<file path="config.mk">
export PLATFORM = ihp-sg13g2
export DESIGN_NAME = fetch_stage
export DESIGN_NICKNAME = d
export VERILOG_FILES = /design/src/rtl/fetch_stage.sv
export SDC_FILE = /design/constraint.sdc
export NUM_CORES = 1
export LEC_CHECK = 0
export CORE_MARGIN = 35
export CORE_UTILIZATION = 35
export DETAILED_ROUTE_END_ITERATION = 16
export DONT_BUFFER_PORTS = 1
export PLACE_DENSITY_LB_ADDON = 0.2
export SLEW_MARGIN = 5
export SYNTH_ARGS = -nofsm -noshare
export SYNTH_HDL_FRONTEND = slang
export SYNTH_SLANG_ARGS = --single-unit
</file>
<file path="constraint.sdc">
create_clock -name clk -period 1.3 [get_ports clk]
set_input_delay 0.13 -clock clk [delete_from_list [all_inputs] [get_ports clk]]
set_output_delay 0.13 -clock clk [all_outputs]
set_load 0.1 [all_outputs]
</file>
<file path="src/rtl/fetch_stage.sv">
// rtl/fetch_stage.sv - instruction fetch stage: PC, credit-limited imem requests, response FIFO, redirect flush
// Optional saturating perf counters are built when FETCH_PERF_COUNT_EN is defined.
module fetch_stage #(
  parameter logic [31:0] RESET_PC  = 32'h0000_0000,
  parameter int          BUF_DEPTH = 2
) (
  input  logic        clk,
  input  logic        reset_n,
  output logic        imem_req,
  output logic [31:0] imem_addr,
  input  logic        imem_ready,
  input  logic        imem_rvalid,
  input  logic [31:0] imem_rdata,
  input  logic        redirect_valid,
  input  logic [31:0] redirect_pc,
  input  logic        stall,
  output logic        if_valid,
  output logic [31:0] if_instruction,
  output logic [31:0] if_pc
`ifdef FETCH_PERF_COUNT_EN
  ,
  output logic [31:0] perf_fetched,
  output logic [31:0] perf_flushed
`endif
);

  localparam int PW = $clog2(BUF_DEPTH);

  typedef enum logic [1:0] {BOOT, FETCH, FLUSH} state_t;

  state_t        state;
  logic [31:0]   pc;
  logic [3:0]    outstanding;
  logic [3:0]    drop_cnt;
  logic [3:0]    count;
  logic [PW-1:0] rd_ptr;
  logic [PW-1:0] wr_ptr;
  logic [31:0]   buf_instr [BUF_DEPTH];
  logic [31:0]   buf_pc    [BUF_DEPTH];

  logic          pop;
  logic          accept;
  logic          rsp_hit;
  logic [4:0]    credit_used;
  logic [3:0]    inflight;
  logic [3:0]    new_drop;
  logic [31:0]   redirect_aligned;
  logic [31:0]   rsp_tag;
  logic          unused_ok;

  function automatic logic [PW-1:0] next_ptr(input logic [PW-1:0] p);
    return (p == PW'(BUF_DEPTH - 1)) ? '0 : p + PW'(1);
  endfunction

  assign unused_ok        = ^redirect_pc[1:0];
  assign redirect_aligned = {redirect_pc[31:2], 2'b00};

  assign if_valid       = (count != 4'd0);
  assign if_instruction = if_valid ? buf_instr[rd_ptr] : 32'd0;
  assign if_pc          = if_valid ? buf_pc[rd_ptr] : 32'd0;

  assign pop         = if_valid && !stall;
  assign credit_used = {1'b0, outstanding} + {1'b0, count} - {4'b0, pop};
  assign imem_req    = (state == FETCH) && !redirect_valid && (credit_used < 5'(BUF_DEPTH));
  assign imem_addr   = pc;
  assign accept      = imem_req && imem_ready;

  // In-flight responses are tracked by outstanding in FETCH and by drop_cnt in FLUSH.
  assign inflight = (state == FLUSH) ? drop_cnt : outstanding;
  assign rsp_hit  = imem_rvalid && (inflight != 4'd0);
  assign new_drop = inflight - {3'b0, rsp_hit};

  // Requests are consecutive words, so the oldest outstanding one sits outstanding*4 behind pc.
  assign rsp_tag = pc - {26'd0, outstanding, 2'b00};

`ifdef FETCH_PERF_COUNT_EN
  logic        pop_fetch;
  logic [3:0]  flush_inc;
  logic [32:0] flushed_sum;

  assign pop_fetch   = (state == FETCH) && !redirect_valid && pop;
  assign flush_inc   = (redirect_valid && state != BOOT) ? count + {3'b0, rsp_hit} :
                       (state == FLUSH) ? {3'b0, rsp_hit} : 4'd0;
  assign flushed_sum = {1'b0, perf_flushed} + {29'd0, flush_inc};
`endif

  always_ff @(posedge clk) begin
    if (!reset_n) begin
      state       <= BOOT;
      pc          <= RESET_PC;
      outstanding <= 4'd0;
      drop_cnt    <= 4'd0;
      count       <= 4'd0;
      rd_ptr      <= '0;
      wr_ptr      <= '0;
`ifdef FETCH_PERF_COUNT_EN
      perf_fetched <= 32'd0;
      perf_flushed <= 32'd0;
`endif
    end else begin
      if (state == BOOT) begin
        state <= FETCH;
        if (redirect_valid) pc <= redirect_aligned;
      end else if (redirect_valid) begin
        pc          <= redirect_aligned;
        count       <= 4'd0;
        rd_ptr      <= '0;
        wr_ptr      <= '0;
        outstanding <= 4'd0;
        drop_cnt    <= new_drop;
        state       <= (new_drop != 4'd0) ? FLUSH : FETCH;
      end else if (state == FLUSH) begin
        if (rsp_hit) begin
          drop_cnt <= drop_cnt - 4'd1;
          if (drop_cnt == 4'd1) state <= FETCH;
        end
      end else begin
        if (accept) pc <= pc + 32'd4;
        outstanding <= outstanding + {3'b0, accept} - {3'b0, rsp_hit};
        if (rsp_hit) begin
          buf_instr[wr_ptr] <= imem_rdata;
          buf_pc[wr_ptr]    <= rsp_tag;
          wr_ptr            <= next_ptr(wr_ptr);
        end
        if (pop) rd_ptr <= next_ptr(rd_ptr);
        count <= count + {3'b0, rsp_hit} - {3'b0, pop};
      end
`ifdef FETCH_PERF_COUNT_EN
      if (pop_fetch && perf_fetched != 32'hFFFF_FFFF) perf_fetched <= perf_fetched + 32'd1;
      perf_flushed <= flushed_sum[32] ? 32'hFFFF_FFFF : flushed_sum[31:0];
`endif
    end
  end

endmodule
</file>
<file path="ihp-sg13g2_excerpts/config.mk">
# Some lines of ihp-sg13g2/config.mk
# A value set with ?= is a default, which the design's own settings replace.
export DONT_USE_CELLS += \
sg13g2_lgcp_1 \
sg13g2_sighold \
sg13g2_slgcp_1 \
sg13g2_dfrbp_2
export IO_PLACER_V ?= Metal2
export IO_PLACER_H ?= Metal3
export MIN_ROUTING_LAYER    ?= Metal2
export MAX_ROUTING_LAYER    ?= Metal5
</file>
<file path="ihp-sg13g2_excerpts/tech.lef">
# Some lines of ihp-sg13g2/lef/sg13g2_tech.lef
LAYER Metal1
  TYPE ROUTING ;
  DIRECTION HORIZONTAL ;
  PITCH 0.42 ;
  WIDTH 0.16 ;
END Metal1
LAYER Metal2
  TYPE ROUTING ;
  DIRECTION VERTICAL ;
  PITCH 0.48 ;
  WIDTH 0.20 ;
END Metal2
LAYER Metal3
  TYPE ROUTING ;
  DIRECTION HORIZONTAL ;
  PITCH 0.42 ;
  WIDTH 0.20 ;
END Metal3
LAYER Metal4
  TYPE ROUTING ;
  DIRECTION VERTICAL ;
  PITCH 0.48 ;
  WIDTH 0.20 ;
END Metal4
LAYER Metal5
  TYPE ROUTING ;
  DIRECTION HORIZONTAL ;
  PITCH 0.42 ;
  WIDTH 0.20 ;
END Metal5
# Some lines of ihp-sg13g2/lef/sg13g2_stdcell.lef
SITE CoreSite
  CLASS CORE ;
  SIZE 0.48 BY 3.78 ;
END CoreSite
</file>
<file path="ihp-sg13g2_excerpts/setRC.tcl">
# Some lines of ihp-sg13g2/setRC.tcl
# kohm/um and pF/um, for estimates until the routed wires are extracted.
set_layer_rc -layer Metal2 -resistance 2.53519E-03 -capacitance 1.69121E-04
set_layer_rc -layer Metal3 -resistance 1.54329E-03 -capacitance 1.82832E-04
set_layer_rc -layer Metal4 -resistance 6.31424E-04 -capacitance 1.66454E-04
set_layer_rc -layer Metal5 -resistance 6.84051E-04 -capacitance 8.57431E-05
set_wire_rc -signal -resistance 2.07259E-03 -capacitance 1.73072E-04
set_wire_rc -clock -resistance 2.48603E-03 -capacitance 1.44812E-04
</file>
<file path="ihp-sg13g2_excerpts/cells.lib">
/* Excerpt of the cell library that the flow read, with its values unchanged. Cells: for some kinds
   of gate, the type with the most instances after synthesis of run 1. Some cells of the worst setup
   path after synthesis of run 1 are included. Some of that path's arcs have their delay table, in
   full. Other cells, attributes and tables are omitted. */
/* ihp-sg13g2/lib/sg13g2_stdcell_typ_1p20V_25C.lib */
library (sg13g2_stdcell_typ_1p20V_25C) {
  delay_model : table_lookup;
  capacitive_load_unit (1,pf);
  leakage_power_unit : "1pW";
  time_unit : "1ns";
  voltage_unit : "1V";
  nom_temperature : 25;
  nom_voltage : 1.2;
  operating_conditions (sg13g2_stdcell_typ_1p20V_25C) {
    process : 1;
    temperature : 25;
    voltage : 1.2;
  }
  lu_table_template (TIMING_DELAY_7x7ds1) {
    variable_1 : input_net_transition;
    variable_2 : total_output_net_capacitance;
  }
  cell (sg13g2_a21oi_1) {
    area : 9.072;
    cell_leakage_power : 114.477;
    pin (Y) {
      direction : "output";
      function : "!((A1*A2)+B1)";
    }
    pin (A1) {
      direction : "input";
      capacitance : 0.00301392;
    }
    pin (A2) {
      direction : "input";
      capacitance : 0.00304949;
    }
    pin (B1) {
      direction : "input";
      capacitance : 0.00287829;
    }
  }
  cell (sg13g2_a21oi_2) {
    area : 14.5152;
    pin (Y) {
      direction : "output";
      function : "!((A1*A2)+B1)";
      timing () {
        related_pin : "A2";
        timing_sense : negative_unate;
        timing_type : combinational;
        cell_fall (TIMING_DELAY_7x7ds1) {
          index_1 ("0.0186, 0.0966, 0.174, 0.3294, 0.6408, 1.263, 2.5074");
          index_2 ("0.001, 0.0468, 0.078, 0.1296, 0.216, 0.36, 0.6");
          values ( \
            "0.0407251, 0.137925, 0.202065, 0.307787, 0.48467, 0.778815, 1.269", \
            "0.0687005, 0.175312, 0.239961, 0.345859, 0.522582, 0.817359, 1.30722", \
            "0.0866366, 0.20758, 0.274904, 0.381935, 0.558917, 0.853367, 1.34405", \
            "0.11129, 0.26087, 0.336004, 0.449969, 0.630277, 0.925324, 1.41572", \
            "0.144108, 0.344108, 0.436008, 0.566609, 0.763178, 1.06845, 1.56157", \
            "0.187736, 0.467709, 0.587161, 0.751876, 0.984449, 1.32542, 1.84446", \
            "0.247789, 0.635837, 0.80511, 1.02643, 1.32488, 1.7403, 2.3329" \
          );
        }
      }
    }
    pin (A1) {
      direction : "input";
      capacitance : 0.00581304;
    }
    pin (A2) {
      direction : "input";
      capacitance : 0.00608028;
    }
    pin (B1) {
      direction : "input";
      capacitance : 0.00564011;
    }
  }
  cell (sg13g2_dfrbpq_1) {
    area : 48.9888;
    cell_leakage_power : 510.516;
    pin (Q) {
      direction : "output";
      function : "IQ";
    }
    pin (CLK) {
      direction : "input";
      capacitance : 0.00276968;
    }
    pin (D) {
      direction : "input";
      capacitance : 0.00141962;
    }
    pin (RESET_B) {
      direction : "input";
      capacitance : 0.00508666;
    }
    ff (IQ,IQN) {
      clear : "RESET_B'";
      clocked_on : "CLK";
      next_state : "D";
    }
  }
  cell (sg13g2_nand2_1) {
    area : 7.2576;
    cell_leakage_power : 81.2456;
    pin (Y) {
      direction : "output";
      function : "!(A*B)";
    }
    pin (A) {
      direction : "input";
      capacitance : 0.00288593;
    }
    pin (B) {
      direction : "input";
      capacitance : 0.00297812;
    }
  }
  cell (sg13g2_nor4_2) {
    area : 21.7728;
    pin (Y) {
      direction : "output";
      function : "!(A+B+C+D)";
      timing () {
        related_pin : "A";
        timing_sense : negative_unate;
        timing_type : combinational;
        cell_rise (TIMING_DELAY_7x7ds1) {
          index_1 ("0.0186, 0.0966, 0.174, 0.3294, 0.6408, 1.263, 2.5074");
          index_2 ("0.001, 0.0468, 0.078, 0.1296, 0.216, 0.36, 0.6");
          values ( \
            "0.111204, 0.386114, 0.570494, 0.875226, 1.38517, 2.23498, 3.65122", \
            "0.13666, 0.41212, 0.597162, 0.9026, 1.41326, 2.26325, 3.67965", \
            "0.153314, 0.431654, 0.616906, 0.92241, 1.43355, 2.28362, 3.69974", \
            "0.175937, 0.465974, 0.651832, 0.95763, 1.47227, 2.31937, 3.73643", \
            "0.202236, 0.523651, 0.715443, 1.02435, 1.53574, 2.3867, 3.80406", \
            "0.226634, 0.61119, 0.819002, 1.14323, 1.66535, 2.51877, 3.93516", \
            "0.251214, 0.738489, 0.981652, 1.3404, 1.89618, 2.77534, 4.20275" \
          );
        }
      }
    }
    pin (A) {
      direction : "input";
      capacitance : 0.00575888;
    }
    pin (B) {
      direction : "input";
      capacitance : 0.00571716;
    }
    pin (C) {
      direction : "input";
      capacitance : 0.00567206;
    }
    pin (D) {
      direction : "input";
      capacitance : 0.00553397;
    }
  }
}
</file>
Yosys cells after proc, flatten, opt, wreduce, memory -nomap -nowiden
Memory sizes are Yosys's and may differ from the RTL's. A register that Yosys moved wholly into a read port is not among the register bits.
Cells that the tools add are included.
- bits in latches: 0
- memories kept: 2
- ROM bits: 0
- flip-flop bits (word level): 48
- logic and storage cells: 96
- output and inout port bits: 98
- memory bits (writable): 128
- div/mod/pow operators: 0
- add/sub/neg operators: 12
- muxes and demuxes: 39
- bitwise gates (word level): 2
- multipliers: 0
- magnitude comparators: 1
- shifts and indexed selects: 0
- equal/unequal tests: 5
- reductions and logical operators: 27
- memories (memory ; words ; bits a word ; read ports ; clocked after memory_dff ; write ports ; line ; RTL):
    buf_instr ; 2 ; 32 ; 1 ; 1 ; 1 ; 38 ; logic [31:0] buf_instr [BUF_DEPTH];
    buf_pc ; 2 ; 32 ; 1 ; 1 ; 1 ; 39 ; logic [31:0] buf_pc [BUF_DEPTH];
- operator list (kind ; count):
    $mux 32 ; 7
    $add 32x3->32 const B ; 1
    $mux 4 ; 8
    $sub 32x6->32 ; 1
    $mux 1 ; 19
    $reduce_and 3->1 ; 6
    $reduce_bool 4->1 ; 3
    $sub 4x1->4 ; 3
    $mux 2 ; 5
    $reduce_bool 2->1 ; 5
    $reduce_bool 3->1 ; 3
    $add 4x1->4 ; 2
    $add 4x4->5 ; 1
    $logic_and 1x1->1 ; 5
    $lt 5x2->1 const B ; 1
    $sub 5x1->5 ; 1
    $eq 4x1->1 const B ; 1
    $ne 2x2->1 const B ; 2
    $sub 4x1->4 const B ; 1
    $add 1x1->1 const B ; 2
    $eq 2x1->1 const B ; 1
    $eq 2x2->1 const B ; 1
    $logic_not 1->1 ; 2
    $logic_not 2->1 ; 1
    other kinds (3) ; 4

Logic depth before layout (Yosys ltp)
Gate-level depths: netlist of run 1.
- word-level depth: 10
- gate-level depth with buffers: 10

Worst setup path after synthesis of run 1
Ideal clock, no wire load.
- path kind: register to register
- start point: register pc[5] (netlist: imem_addr[5])
- end point: register pc[31] (netlist: imem_addr[31])
- arrival time: 1.619 ns
- cell stages (with the launch flop): 10
- library setup time: 0.126 ns
- slack: -0.445 ns
- buffers on the path: 3
- path through: dfrbpq_1 -> buf_8 -> and4_1 -> buf_8 -> nand4_1 -> buf_4 -> nor4_2 -> a21oi_1 -> o21ai_1 -> a21oi_2
- word-level cells in the longest chain between the ends: 5
- RTL lines (what ; line ; RTL):
    start: declaration ; 32 ; logic [31:0] pc;
    start signal: assignment ; 103 ; if (redirect_valid) pc <= redirect_aligned;
    start signal: assignment ; 105 ; pc <= redirect_aligned;
    start signal: assignment ; 118 ; if (accept) pc <= pc + 32'd4;
    $add 32x3->32 ; 118 ;
    $mux 32 ; 118 ;
    $mux 32 ; 112 ; end else if (state == FLUSH) begin
    $mux 32 ; 104 ; end else if (redirect_valid) begin
    $mux 32 ; 101 ; if (state == BOOT) begin
Every way passes these cells. The select of a mux whose other input is x is not followed.
A chain may end at the register's enable or synchronous reset.

Final worst setup path of run 1
- start point: register count[3]
- end point: output if_pc[10]
- word-level cells in the longest chain between the ends: 2
- RTL lines (what ; line ; RTL):
    start: declaration ; 35 ; logic [3:0] count;
    start signal: assignment ; 126 ; count <= count + {3'b0, rsp_hit} - {3'b0, pop};
    $reduce_bool 4->1 ; 58 ; assign if_valid = (count != 4'd0);
    $mux 32 ; 60 ; assign if_pc = if_valid ? buf_pc[rd_ptr] : 32'd0;
    end: declaration ; 19 ; output logic [31:0] if_pc
Every way passes these cells.

The excerpt's cells in the synthesized netlist of run 1
- cells by type (library cell ; count ; total area (µm²)):
    dfrbpq_1 ; 171 ; 8377.1
    a21oi_1 ; 125 ; 1134.0
    nand2_1 ; 118 ; 856.4
    nor4_2 ; 4 ; 87.1
    a21oi_2 ; 2 ; 29.0
    other types (39) ; 692 ; 8000.8
    all cells ; 1112 ; 18484.4

Worst setup path after synthesis of run 1, arc by arc
Ideal clock, no wire load.
- path kind: register to register
- clock arrival at the launching flip-flop: 0.0000 ns
- arcs (library cell ; arc ; transitions ; input transition (ns) ; load (pF) ; cell delay (ns)):
    dfrbpq_1 ; CLK to Q ; rise to rise ; 0.0000 ; 0.1087 ; 0.4492
    buf_8 ; A to X ; rise to rise ; 0.4451 ; 0.0206 ; 0.1809
    and4_1 ; D to X ; rise to rise ; 0.0427 ; 0.0087 ; 0.1769
    buf_8 ; A to X ; rise to rise ; 0.0608 ; 0.0212 ; 0.0843
    nand4_1 ; B to Y ; rise to fall ; 0.0260 ; 0.0036 ; 0.0940
    buf_4 ; A to X ; fall to fall ; 0.0827 ; 0.0319 ; 0.1149
    nor4_2 ; A to Y ; fall to rise ; 0.0406 ; 0.0183 ; 0.2225
    a21oi_1 ; A1 to Y ; rise to fall ; 0.2229 ; 0.0032 ; 0.1080
    o21ai_1 ; A2 to Y ; fall to rise ; 0.0735 ; 0.0062 ; 0.1166
    a21oi_2 ; A2 to Y ; rise to fall ; 0.1034 ; 0.0014 ; 0.0713
- arrival time: 1.6185 ns
- required time: 1.1739 ns
- slack: -0.4446 ns

==> results of run 1 <==
## logic make-up after synthesis
kind of cell	after synthesis	synth area share
and+or+nand+nor	419	0.200
DFF	171	0.453
AOI/OAI and AO/OA	252	0.132
xor gates and xnor gates	21	0.0165
muxes	110	0.108
buffers and inverters	137	0.0899
other	2	0.000785
## sequential cells by signal (all words and copies together) (netlist names), named ones only
name         count
count            4
state            2
wr_ptr           1
imem_addr       30
rd_ptr           1
drop_cnt         4
outstanding      4
buf_instr       64
buf_pc          60
## area by class of cell
type / instances / area, sq um / area share
Sequential cell: 171 / 8430 / 0.307
Inverter: 23 / 143 / 0.00521
Timing Repair Buffer: 437 / 7040 / 0.256
Clock inverter: 11 / 59.9 / 0.00218
Multi-Input combinational cell: 802 / 9050 / 0.329
Tie cell: 175 / 1270 / 0.0462
Clock buffer: 49 / 1500 / 0.0547
## worst max path at each step
stage,from,end,slack (ns),cells after the start
after floorplan,imem_addr[2]$_SDFFE_PN0P_,imem_addr[31]$_SDFFE_PN0P_,-0.25,9
after global placement,state[0]$_SDFFE_PN0P_,buf_instr[0][29]$_DFFE_PP_,-0.15,9
after detailed placement,state[0]$_SDFFE_PN0P_,buf_instr[1][25]$_DFFE_PP_,-0.35,10
after CTS,count[2]$_SDFFE_PN0P_,if_instruction[16],-0.26,8
after global routing,count[3]$_SDFFE_PN0P_,if_pc[9],-0.29,7
final,count[3]$_SDFFE_PN0P_,if_pc[10],-0.19,7
## timing repair
| item | 4_1_cts | 5_1_grt |
|---|---|---|
| pin swaps | 24 | 71 |
| gates cloned | 0 | 0 |
| hold buffers | 64 | 0 |
| gates resized for setup | 108 | 114 |
| endpoints found under the setup margin | 224 | 229 |
| hold endpoints to repair | 101 | 0 |
| setup buffers | 39 | 33 |
## report_power, final
group	internal [uW]	switching [uW]
sequential	7450	114
clock	3680	1830
combinational	1360	1520
total	12500	3460
## cell usage after synthesis (6+ instances only)
master	n	area, sq um
dfrbpq_1	171	8380
a21oi_1	125	1130
nand2_1	118	856
mux2_1	109	1980
o21ai_1	82	744
nand2b_1	69	626
nor2_1	60	435
buf_1	56	406
nor3_1	32	290
or2_1	29	263
and2_1	24	218
buf_8	22	519
inv_1	22	120
nand3_1	21	191
a22oi_1	18	195
a21o_1	17	216
buf_4	17	247
xnor2_1	17	247
buf_2	13	118
nand4_1	13	142
nor2b_1	11	99.8
a221oi_1	8	116
nor4_1	7	76.2
and3_1	6	76.2
nand3b_1	6	76.2
## worst register-to-register path: cells and delay by family (launching register included)
family	cells	stage delay, ns
buffers and inverters	6	0.58
AND/OR/NAND/NOR	2	0.17
AO/OA/AOI/OAI	1	0.12
flip-flops	1	0.20
multiplexers	2	0.27
## metrics by stage
stage	total power (uW)	worst slack (ns)	utilization	cells	setup TNS, ns
floorplan	9050	-0.246	-	1285	-9.73
global placement	9760	-0.153	0.437	1484	-15.89
detailed placement	9780	-0.354	0.437	1486	-21.20
CTS	15900	-0.264	0.508	1643	-23.65
global route	16500	-0.292	0.528	1668	-44.50
finish	15900	-0.193	0.528	1668	-25.08
## per-layer routing
| metal | up-vias | track usage | wire length (um) |
|---|---|---|---|
| Metal4 | 0 | 0 | 736 |
| Metal1 | 4871 | - | - |
| Metal2 | 4038 | 0.143 | 22600 |
| Metal5 | - | 0 | 0 |
| Metal3 | 116 | 0.112 | 21400 |
==> flow_metrics.env, run 1 <==
export IMPL_hold_violations=0
export IMPL_fin_crit_ns=1.49
export IMPL_grt_pass1_wl_mm=65.5
export IMPL_clock_skew_final_ns=0.00778
export IMPL_fp_dieH_um=300
export IMPL_final_setup_worst_slack_ns=-0.193
export IMPL_fp_row_count=60
export IMPL_maxCapViolCount=0
export IMPL_syn_inst=1112
export IMPL_first_iter_violations=364
export IMPL_cts_htree_levels=5
export IMPL_root_buffer="buf_8"
export IMPL_power_per_cell_area_nw_per_um2=580
export IMPL_critPathMaxFanout=7
export IMPL_worst_r2r_path_depth=11
export IMPL_ys_warnings_count=1
export IMPL_rrSetupSlack_ns=-0.16
export IMPL_numPortBuffers=0
export IMPL_die_w_um=300
export IMPL_syn_area_sq_um=18500
export IMPL_globalRouteTotalUtil=0.0631
export IMPL_p_leak_uw=1.79
export IMPL_dieArea_sq_um=89900
export IMPL_relSlewSlack=0.785
export IMPL_r2r_end="buf_instr[1][24]$_DFFE_PP_"
export IMPL_crit_required_ns=1.17
export IMPL_coreArea_sq_um=52000
export IMPL_cts_sinks=171
export IMPL_overflow=0
export IMPL_critPathArrivalTime_ns=1.36
export IMPL_syn_to_final_growth_pct=48.8
export IMPL_critical_path_top_delay_family="buffers and inverters"
export IMPL_layout_commonest_cell="tiehi"
export IMPL_final_cell_mix="tiehi, buf_1, buf_8"
export IMPL_vias=9025
export IMPL_worstSetupStartpointType="register"
export IMPL_grt_antenna_before_repair=0
export IMPL_rr_startpoint="outstanding[2]$_SDFFE_PN0P_"
export IMPL_violations="max-fanout violations, negative setup slack"
export IMPL_start_util=0.355
export IMPL_critPathMaxStageDelay_ns=0.20
export IMPL_insertion_delay_ns=0.38
export IMPL_worst_path_buf_inv=5
export IMPL_min_to="rd_ptr$_SDFFE_PN0P_"
export IMPL_synth_ff_type="dfrbpq_1"
export IMPL_crit_type="register to output pin"
export IMPL_run_status="finished, violations left"
export IMPL_clk_path_buf_depth=3
export IMPL_cp_cell_sequence="buf_8 -> nor4_2 -> buf_8 -> buf_1 -> buf_8 -> a21oi_2 -> buf_8"
export IMPL_hold_class="input pin to register"
export IMPL_worst_pin_slew_ns=0.539
export IMPL_drv_fanout=1
export IMPL_grt_max_degree=17
export IMPL_fmax_mhz=670
export IMPL_hold_path_depth=3
export IMPL_cpMostUsedCell="buf_8"
export IMPL_fin_crit_sh=1.15
export IMPL_synth_seq_cells=171
export IMPL_final_net_count=1729
export IMPL_drc_errors=0
export IMPL_tritoncts="built"
export IMPL_n_antenna_cell=0
export IMPL_wirelength_mm=44.7
export IMPL_hold_slack_ns=0.0135
export IMPL_worst_setup_path_end_kind="output pin"
export IMPL_ys_seq_area_frac=0.453
export IMPL_antenna_left=0
export IMPL_dr_pass1_iters=4
export IMPL_rsz0062_at_grt="true"
export IMPL_yosys_cell_types_count=44
export IMPL_clkSlewWorstSetupHoldPaths_ns=0.03
export IMPL_min_from="redirect_valid"
export IMPL_gp_congestion=0.535
export IMPL_setup_viol=222
export IMPL_grt_pass1_vias=9331
export IMPL_vdd_ir_drop_max_mv=14.7
export IMPL_io_pin_count=168
export IMPL_final_cell_area_sq_um=27500
export IMPL_drive_gt1_frac=0.249
export IMPL_dp_hpwl_mm=34.4
export IMPL_nFillCells=2859
export IMPL_place_area_sq_um=22800
export IMPL_wire_per_inst_um=26.8
export IMPL_synth_avg_cell_area_sq_um=16.6
export IMPL_cts_made_buffers=49
export IMPL_report_final_slew_viol_count=0
export IMPL_num_tap_cells=0
export IMPL_via_per_inst=5.41
export IMPL_slowest_stage="dfrbpq_1"
No activity file was read; power rests on OpenSTA's default activity.
==> run 2: changes to the inputs <==
--- a/config.mk
+++ b/config.mk
@@ -7,6 +7,7 @@
 export LEC_CHECK = 0
 export CORE_MARGIN = 35
 export CORE_UTILIZATION = 35
+export CTS_BUF_LIST = sg13g2_buf_2
 export DETAILED_ROUTE_END_ITERATION = 16
 export DONT_BUFFER_PORTS = 1
 export PLACE_DENSITY_LB_ADDON = 0.2
==> flow_metrics.env, run 2 (synthesis gave the netlist of run 1 again) <==
export IMPL_run_status="finished, violations left"
export IMPL_violations="max-fanout violations, negative setup slack"
export IMPL_sw_frac_of_total=0.238
export IMPL_grt_pass1_vias=9337
export IMPL_fp_row_count=60
export IMPL_layout_commonest_cell="tiehi"
export IMPL_switchingPower_uw=2940
export IMPL_slowest_stage="dfrbpq_1"
export IMPL_clkSlewWorstSetupHoldPaths_ns=0.09
export IMPL_hold_violations=0
export IMPL_maxCapViolCount=0
export IMPL_final_setup_worst_slack_ns=-0.279
export IMPL_io_pin_count=168
export IMPL_via_per_inst=5.38
export IMPL_final_cell_mix="tiehi, buf_1, dfrbpq_1"
export IMPL_rsz0062_at_grt="true"
export IMPL_syn_to_final_growth_pct=40.5
export IMPL_fin_crit_sh=1.21
export IMPL_cts_sinks=171
export IMPL_largest_register_ffs=64
export IMPL_vdd_ir_drop_max_mv=16.8
export IMPL_relSlewSlack=0.784
export IMPL_hold_class="input pin to register"
export IMPL_rrSetupSlack_ns=-0.20
export IMPL_report_final_slew_viol_count=0
export IMPL_final_cell_area_sq_um=26000
export IMPL_p_comb_frac=0.225
export IMPL_clock_skew_final_ns=0.0335
export IMPL_cp_cell_sequence="buf_2 -> buf_8 -> nor4_2 -> buf_8 -> buf_1 -> buf_8 -> a21oi_2 -> buf_8"
export IMPL_n_antenna_cell=0
export IMPL_min_from="imem_ready"
export IMPL_antenna_left=0
export IMPL_fmax_mhz=633
export IMPL_wl_metal3_mm=21.4
export IMPL_clk_path_buf_depth=3
export IMPL_critical_path_top_delay_family="buffers and inverters"
export IMPL_overflow=0
export IMPL_globalRouteTotalUtil=0.0628
export IMPL_wirelength_mm=44.4
export IMPL_p_leak_uw=1.83
export IMPL_cpMostUsedCell="buf_8"
export IMPL_pwr_share_clk=0.171
export IMPL_r2r_end="buf_pc[0][21]$_DFFE_PP_"
export IMPL_rr_startpoint="outstanding[2]$_SDFFE_PN0P_"
export IMPL_hold_path_depth=5
export IMPL_worst_setup_path_end_kind="output pin"
export IMPL_worst_path_buf_inv=6
export IMPL_regMostFlops="buf_instr"
export IMPL_dr_pass1_iters=4
export IMPL_first_iter_violations=266
export IMPL_worst_r2r_path_depth=9
export IMPL_worstSetupStartpointType="register"
export IMPL_min_to="imem_addr[3]$_SDFFE_PN0P_"
export IMPL_critPathLaunch="count[2]$_SDFFE_PN0P_"
export IMPL_tritoncts="built"
export IMPL_wl_metal4_um=416
export IMPL_vias=8942
export IMPL_setup_viol=224
export IMPL_critPathMaxFanout=7
export IMPL_place_inst=1486
export IMPL_grt_pass1_wl_mm=65.4
export IMPL_start_util=0.355
export IMPL_p_int_uw=9420
export IMPL_dp_hpwl_mm=34.4
export IMPL_wl_metal2_mm=22.6
export IMPL_grt_antenna_before_repair=1
export IMPL_drive_gt1_frac=0.228
export IMPL_fp_dieH_um=300
export IMPL_cts_htree_levels=5
export IMPL_crit_required_ns=1.17
export IMPL_dieArea_sq_um=89900
export IMPL_drc_errors=0
export IMPL_final_net_count=1722
export IMPL_gp_congestion=0.535
export IMPL_cts_made_buffers=49
export IMPL_numPortBuffers=0
export IMPL_finalPower_uw=12400
export IMPL_insertion_delay_ns=0.45
export IMPL_coreArea_sq_um=52000
export IMPL_critPathArrivalTime_ns=1.45
export IMPL_worst_pin_slew_ns=0.541
export IMPL_root_buffer="buf_2"
export IMPL_power_per_cell_area_nw_per_um2=476
export IMPL_place_area_sq_um=22800
export IMPL_drv_fanout=1
export IMPL_num_tap_cells=0
export IMPL_hold_slack_ns=0.0676
export IMPL_fin_crit_ns=1.58
export IMPL_die_w_um=300
export IMPL_grt_max_degree=17
export IMPL_critPathMaxStageDelay_ns=0.20
export IMPL_crit_type="register to output pin"
export IMPL_seqPwrFrac=0.605
export IMPL_wire_per_inst_um=26.7
export IMPL_stdcell_count=1661
run 2: changes by cell type in the layout (fill, tap and decap cells not counted), sizes merged:
cell and delta:
buf -13, dlygate4sd3 +6
run 2: worst max path at each step:
stage | to | cells after the start
floorplan | imem_addr[31]$_SDFFE_PN0P_ | 9
global placement | buf_instr[0][29]$_DFFE_PP_ | 9
detailed placement | buf_instr[1][25]$_DFFE_PP_ | 10
CTS | if_instruction[16] | 8
global route | if_pc[21] | 8
finish | if_pc[10] | 8
run 2: power groups by stage:
stage | Combinational, uW | Sequential (uW) | Clock, uW
2_1_floorplan | 1230 | 7820 | 0
3_3_place_gp | 2140 | 7620 | 0
3_5_place_dp | 2160 | 7620 | 0
4_1_cts | 2650 | 7460 | 2200
5_1_grt | 2970 | 7470 | 2410
6_report | 2780 | 7470 | 2110
run 2: layout make-up:
type | instances | area (sq um)
clock buffer | 49 | 445
sequential | 171 | 8420
timing repair buffer | 430 | 6710
fill | 2987 | 26100
clock inverter | 11 | 59.9
tie | 175 | 1270
multi-input combinational | 802 | 8920
inverter | 23 | 143
run 2: what timing repair did:
item / in CTS / in global routing
pin swaps: 19 / 8
gates resized for setup: 96 / 52
setup buffers: 30 / 20
hold buffers: 67 / 3
hold endpoints to repair: 108 / 5
setup endpoints to repair: 230 / 251
run 2: layer usage:
| layer | track usage | part of all wire | up-vias |
|---|---|---|---|
| Metal4 | 0.000236 | 0.0094 | 4 |
| Metal2 | 0.143 | 0.51 | 3995 |
| Metal3 | 0.111 | 0.48 | 96 |
| Metal1 | - | - | 4847 |
| Metal5 | 0 | 0.00036 | - |
run 2: worst reg2reg max path: cells and delay by family (launching register included):
kind / cells / stage delay (ns)
xor gates and xnor gates: 1 / 0.15
buffers and inverters: 3 / 0.30
and+or+nand+nor: 2 / 0.21
AOI/OAI and AO/OA: 3 / 0.47
DFF: 1 / 0.23
run 2: through the flow:
| step | TNS [ns] | worst slack (ns) | util |
|---|---|---|---|
| 3_5_place_dp | -21.20 | -0.354 | 0.437 |
| 4_1_cts | -41.38 | -0.370 | 0.490 |
| 5_1_grt | -60.51 | -0.435 | 0.499 |
| 6_report | -35.82 | -0.279 | 0.499 |
| 3_3_place_gp | -15.89 | -0.153 | 0.437 |
| 2_1_floorplan | -9.73 | -0.246 | - |
==> run 3: changes to the inputs <==
--- a/config.mk
+++ b/config.mk
@@ -11,6 +11,7 @@
 export DETAILED_ROUTE_END_ITERATION = 16
 export DONT_BUFFER_PORTS = 1
 export PLACE_DENSITY_LB_ADDON = 0.2
+export SKIP_CTS_REPAIR_TIMING = 1
 export SLEW_MARGIN = 5
 export SYNTH_ARGS = -nofsm -noshare
 export SYNTH_HDL_FRONTEND = slang
==> flow_metrics.env, run 3 (synthesis gave the netlist of run 1 again) <==
export IMPL_dr_pass1_iters=4
export IMPL_overflow=0
export IMPL_tritoncts="built"
export IMPL_final_cell_area_sq_um=25900
export IMPL_syn_to_final_growth_pct=40.1
export IMPL_final_net_count=1719
export IMPL_insertion_delay_ns=0.46
export IMPL_drive_gt1_frac=0.236
export IMPL_maxCapViolCount=0
export IMPL_coreArea_sq_um=52000
export IMPL_wire_per_inst_um=26.5
export IMPL_cts_htree_levels=5
export IMPL_critPathArrivalTime_ns=1.52
export IMPL_first_iter_violations=246
export IMPL_crit_required_ns=1.17
export IMPL_cts_sinks=171
export IMPL_final_cell_mix="tiehi, buf_1, dfrbpq_1"
export IMPL_via_per_inst=5.34
export IMPL_place_inst=1486
export IMPL_clkSlewWorstSetupHoldPaths_ns=0.08
export IMPL_worst_pin_slew_ns=0.452
export IMPL_grt_antenna_before_repair=1
export IMPL_fp_row_count=60
export IMPL_vdd_ir_drop_max_mv=16.8
export IMPL_numPortBuffers=0
export IMPL_rrSetupSlack_ns=-0.24
export IMPL_clock_skew_final_ns=0.0339
export IMPL_grt_pass1_wl_mm=62.6
export IMPL_grt_max_degree=17
export IMPL_dp_hpwl_mm=34.4
export IMPL_run_status="finished, violations left"
export IMPL_min_to="outstanding[2]$_SDFFE_PN0P_"
export IMPL_drc_errors=0
export IMPL_cpMostUsedCell="buf_8"
export IMPL_worstSetupStartpointType="register"
export IMPL_grt_use_metal2=0.133
export IMPL_report_final_slew_viol_count=0
export IMPL_stdcell_count=1658
export IMPL_cp_cell_sequence="buf_2 -> buf_8 -> nor4_2 -> buf_8 -> buf_1 -> buf_8 -> a21oi_2 -> buf_8"
export IMPL_nFillCells=2992
export IMPL_largest_register_ffs=64
export IMPL_violations="max-fanout violations, negative setup slack"
export IMPL_hold_class="input pin to register"
export IMPL_fin_crit_ns=1.65
export IMPL_slowest_stage="nor4_2"
export IMPL_grt_busiest_layer="Metal2"
export IMPL_final_setup_worst_slack_ns=-0.350
export IMPL_min_from="reset_n"
export IMPL_grt_pass1_vias=8909
export IMPL_wirelength_mm=43.9
export IMPL_gr_usage_metal3=0.111
export IMPL_r2r_end="buf_instr[1][5]$_DFFE_PP_"
export IMPL_num_tap_cells=0
export IMPL_dp_slack_ns=-0.354
export IMPL_crit_type="register to output pin"
export IMPL_globalRouteTotalUtil=0.0607
export IMPL_clk_path_buf_depth=3
export IMPL_power_per_cell_area_nw_per_um2=477
export IMPL_critPathMaxFanout=7
export IMPL_layout_commonest_cell="tiehi"
export IMPL_setup_viol=227
export IMPL_hold_violations=0
export IMPL_start_util=0.355
export IMPL_dieArea_sq_um=89900
export IMPL_p_leak_uw=1.84
export IMPL_io_pin_count=168
export IMPL_relSlewSlack=0.820
export IMPL_gp_congestion=0.535
export IMPL_worst_setup_path_end_kind="output pin"
export IMPL_rsz0062_at_grt="true"
export IMPL_fp_dieH_um=300
export IMPL_fmax_mhz=606
export IMPL_critPathMaxStageDelay_ns=0.22
export IMPL_die_w_um=300
export IMPL_grt_use_metal4=0
export IMPL_cts_made_buffers=49
export IMPL_regMostFlops="buf_instr"
export IMPL_worst_r2r_path_depth=11
export IMPL_n_antenna_cell=0
export IMPL_root_buffer="buf_2"
export IMPL_drv_fanout=3
export IMPL_vias=8859
export IMPL_antenna_left=0
export IMPL_hold_path_depth=5
export IMPL_fin_crit_sh=1.27
export IMPL_rr_startpoint="state[1]$_SDFFE_PP0P_"
export IMPL_place_area_sq_um=22800
run 3: through the flow:
stage	TNS, ns	power, uW	hold WS, ns	utilization
floorplan	-9.73	9050	0.259	-
global placement	-15.89	9760	0.232	0.437
detailed placement	-21.20	9780	0.236	0.437
CTS	-55.16	11800	-0.270	0.447
global route	-69.52	12800	0.00277	0.498
finish	-45.41	12400	0.0657	0.498
run 3: metal layers:
metal | wire, um | part of all wire
Metal2 | 22300 | 0.51
Metal3 | 21200 | 0.48
Metal4 | 372 | 0.0085
Metal5 | 14 | 0.00032
run 3: area by class of cell:
type / count / area, sq um / area share
multi-input cells: 802 / 8930 / 0.345
flip-flops and latches: 171 / 8430 / 0.325
repair buffers: 427 / 6640 / 0.256
tie cells: 175 / 1270 / 0.0490
clock buffers: 49 / 445 / 0.0172
inverters: 23 / 143 / 0.00553
clock inverters: 11 / 59.9 / 0.00231
run 3: how the worst max path moves through the flow:
| stage | start | endpoint | slack, ns | depth (start not counted) |
|---|---|---|---|---|
| 3_3_place_gp | state[0]$_SDFFE_PN0P_ | buf_instr[0][29]$_DFFE_PP_ | -0.15 | 9 |
| 4_1_cts | register | if_instruction[0] | -0.52 | 7 |
| 6_report | count[2]$_SDFFE_PN0P_ | if_pc[10] | -0.35 | 8 |
| 2_1_floorplan | imem_addr[2]$_SDFFE_PN0P_ | imem_addr[31]$_SDFFE_PN0P_ | -0.25 | 9 |
| 3_5_place_dp | state[0]$_SDFFE_PN0P_ | buf_instr[1][25]$_DFFE_PP_ | -0.35 | 10 |
| 5_1_grt | count[2]$_SDFFE_PN0P_ | if_instruction[16] | -0.53 | 8 |
run 3: worst max-delay path, delay by kind of cell, from the launching register on:
kind	cells	cell delay (ns)
AO/OA/AOI/OAI	1	0.05
flip-flops	1	0.20
AND/OR/NAND/NOR	1	0.22
buffers and inverters	6	0.60
run 3: where the power goes:
part / switching [uW] / internal (uW) / total (uW)
sequential: 114 / 7360 / 7470
combinational: 1480 / 1270 / 2750
clock: 1350 / 775 / 2130
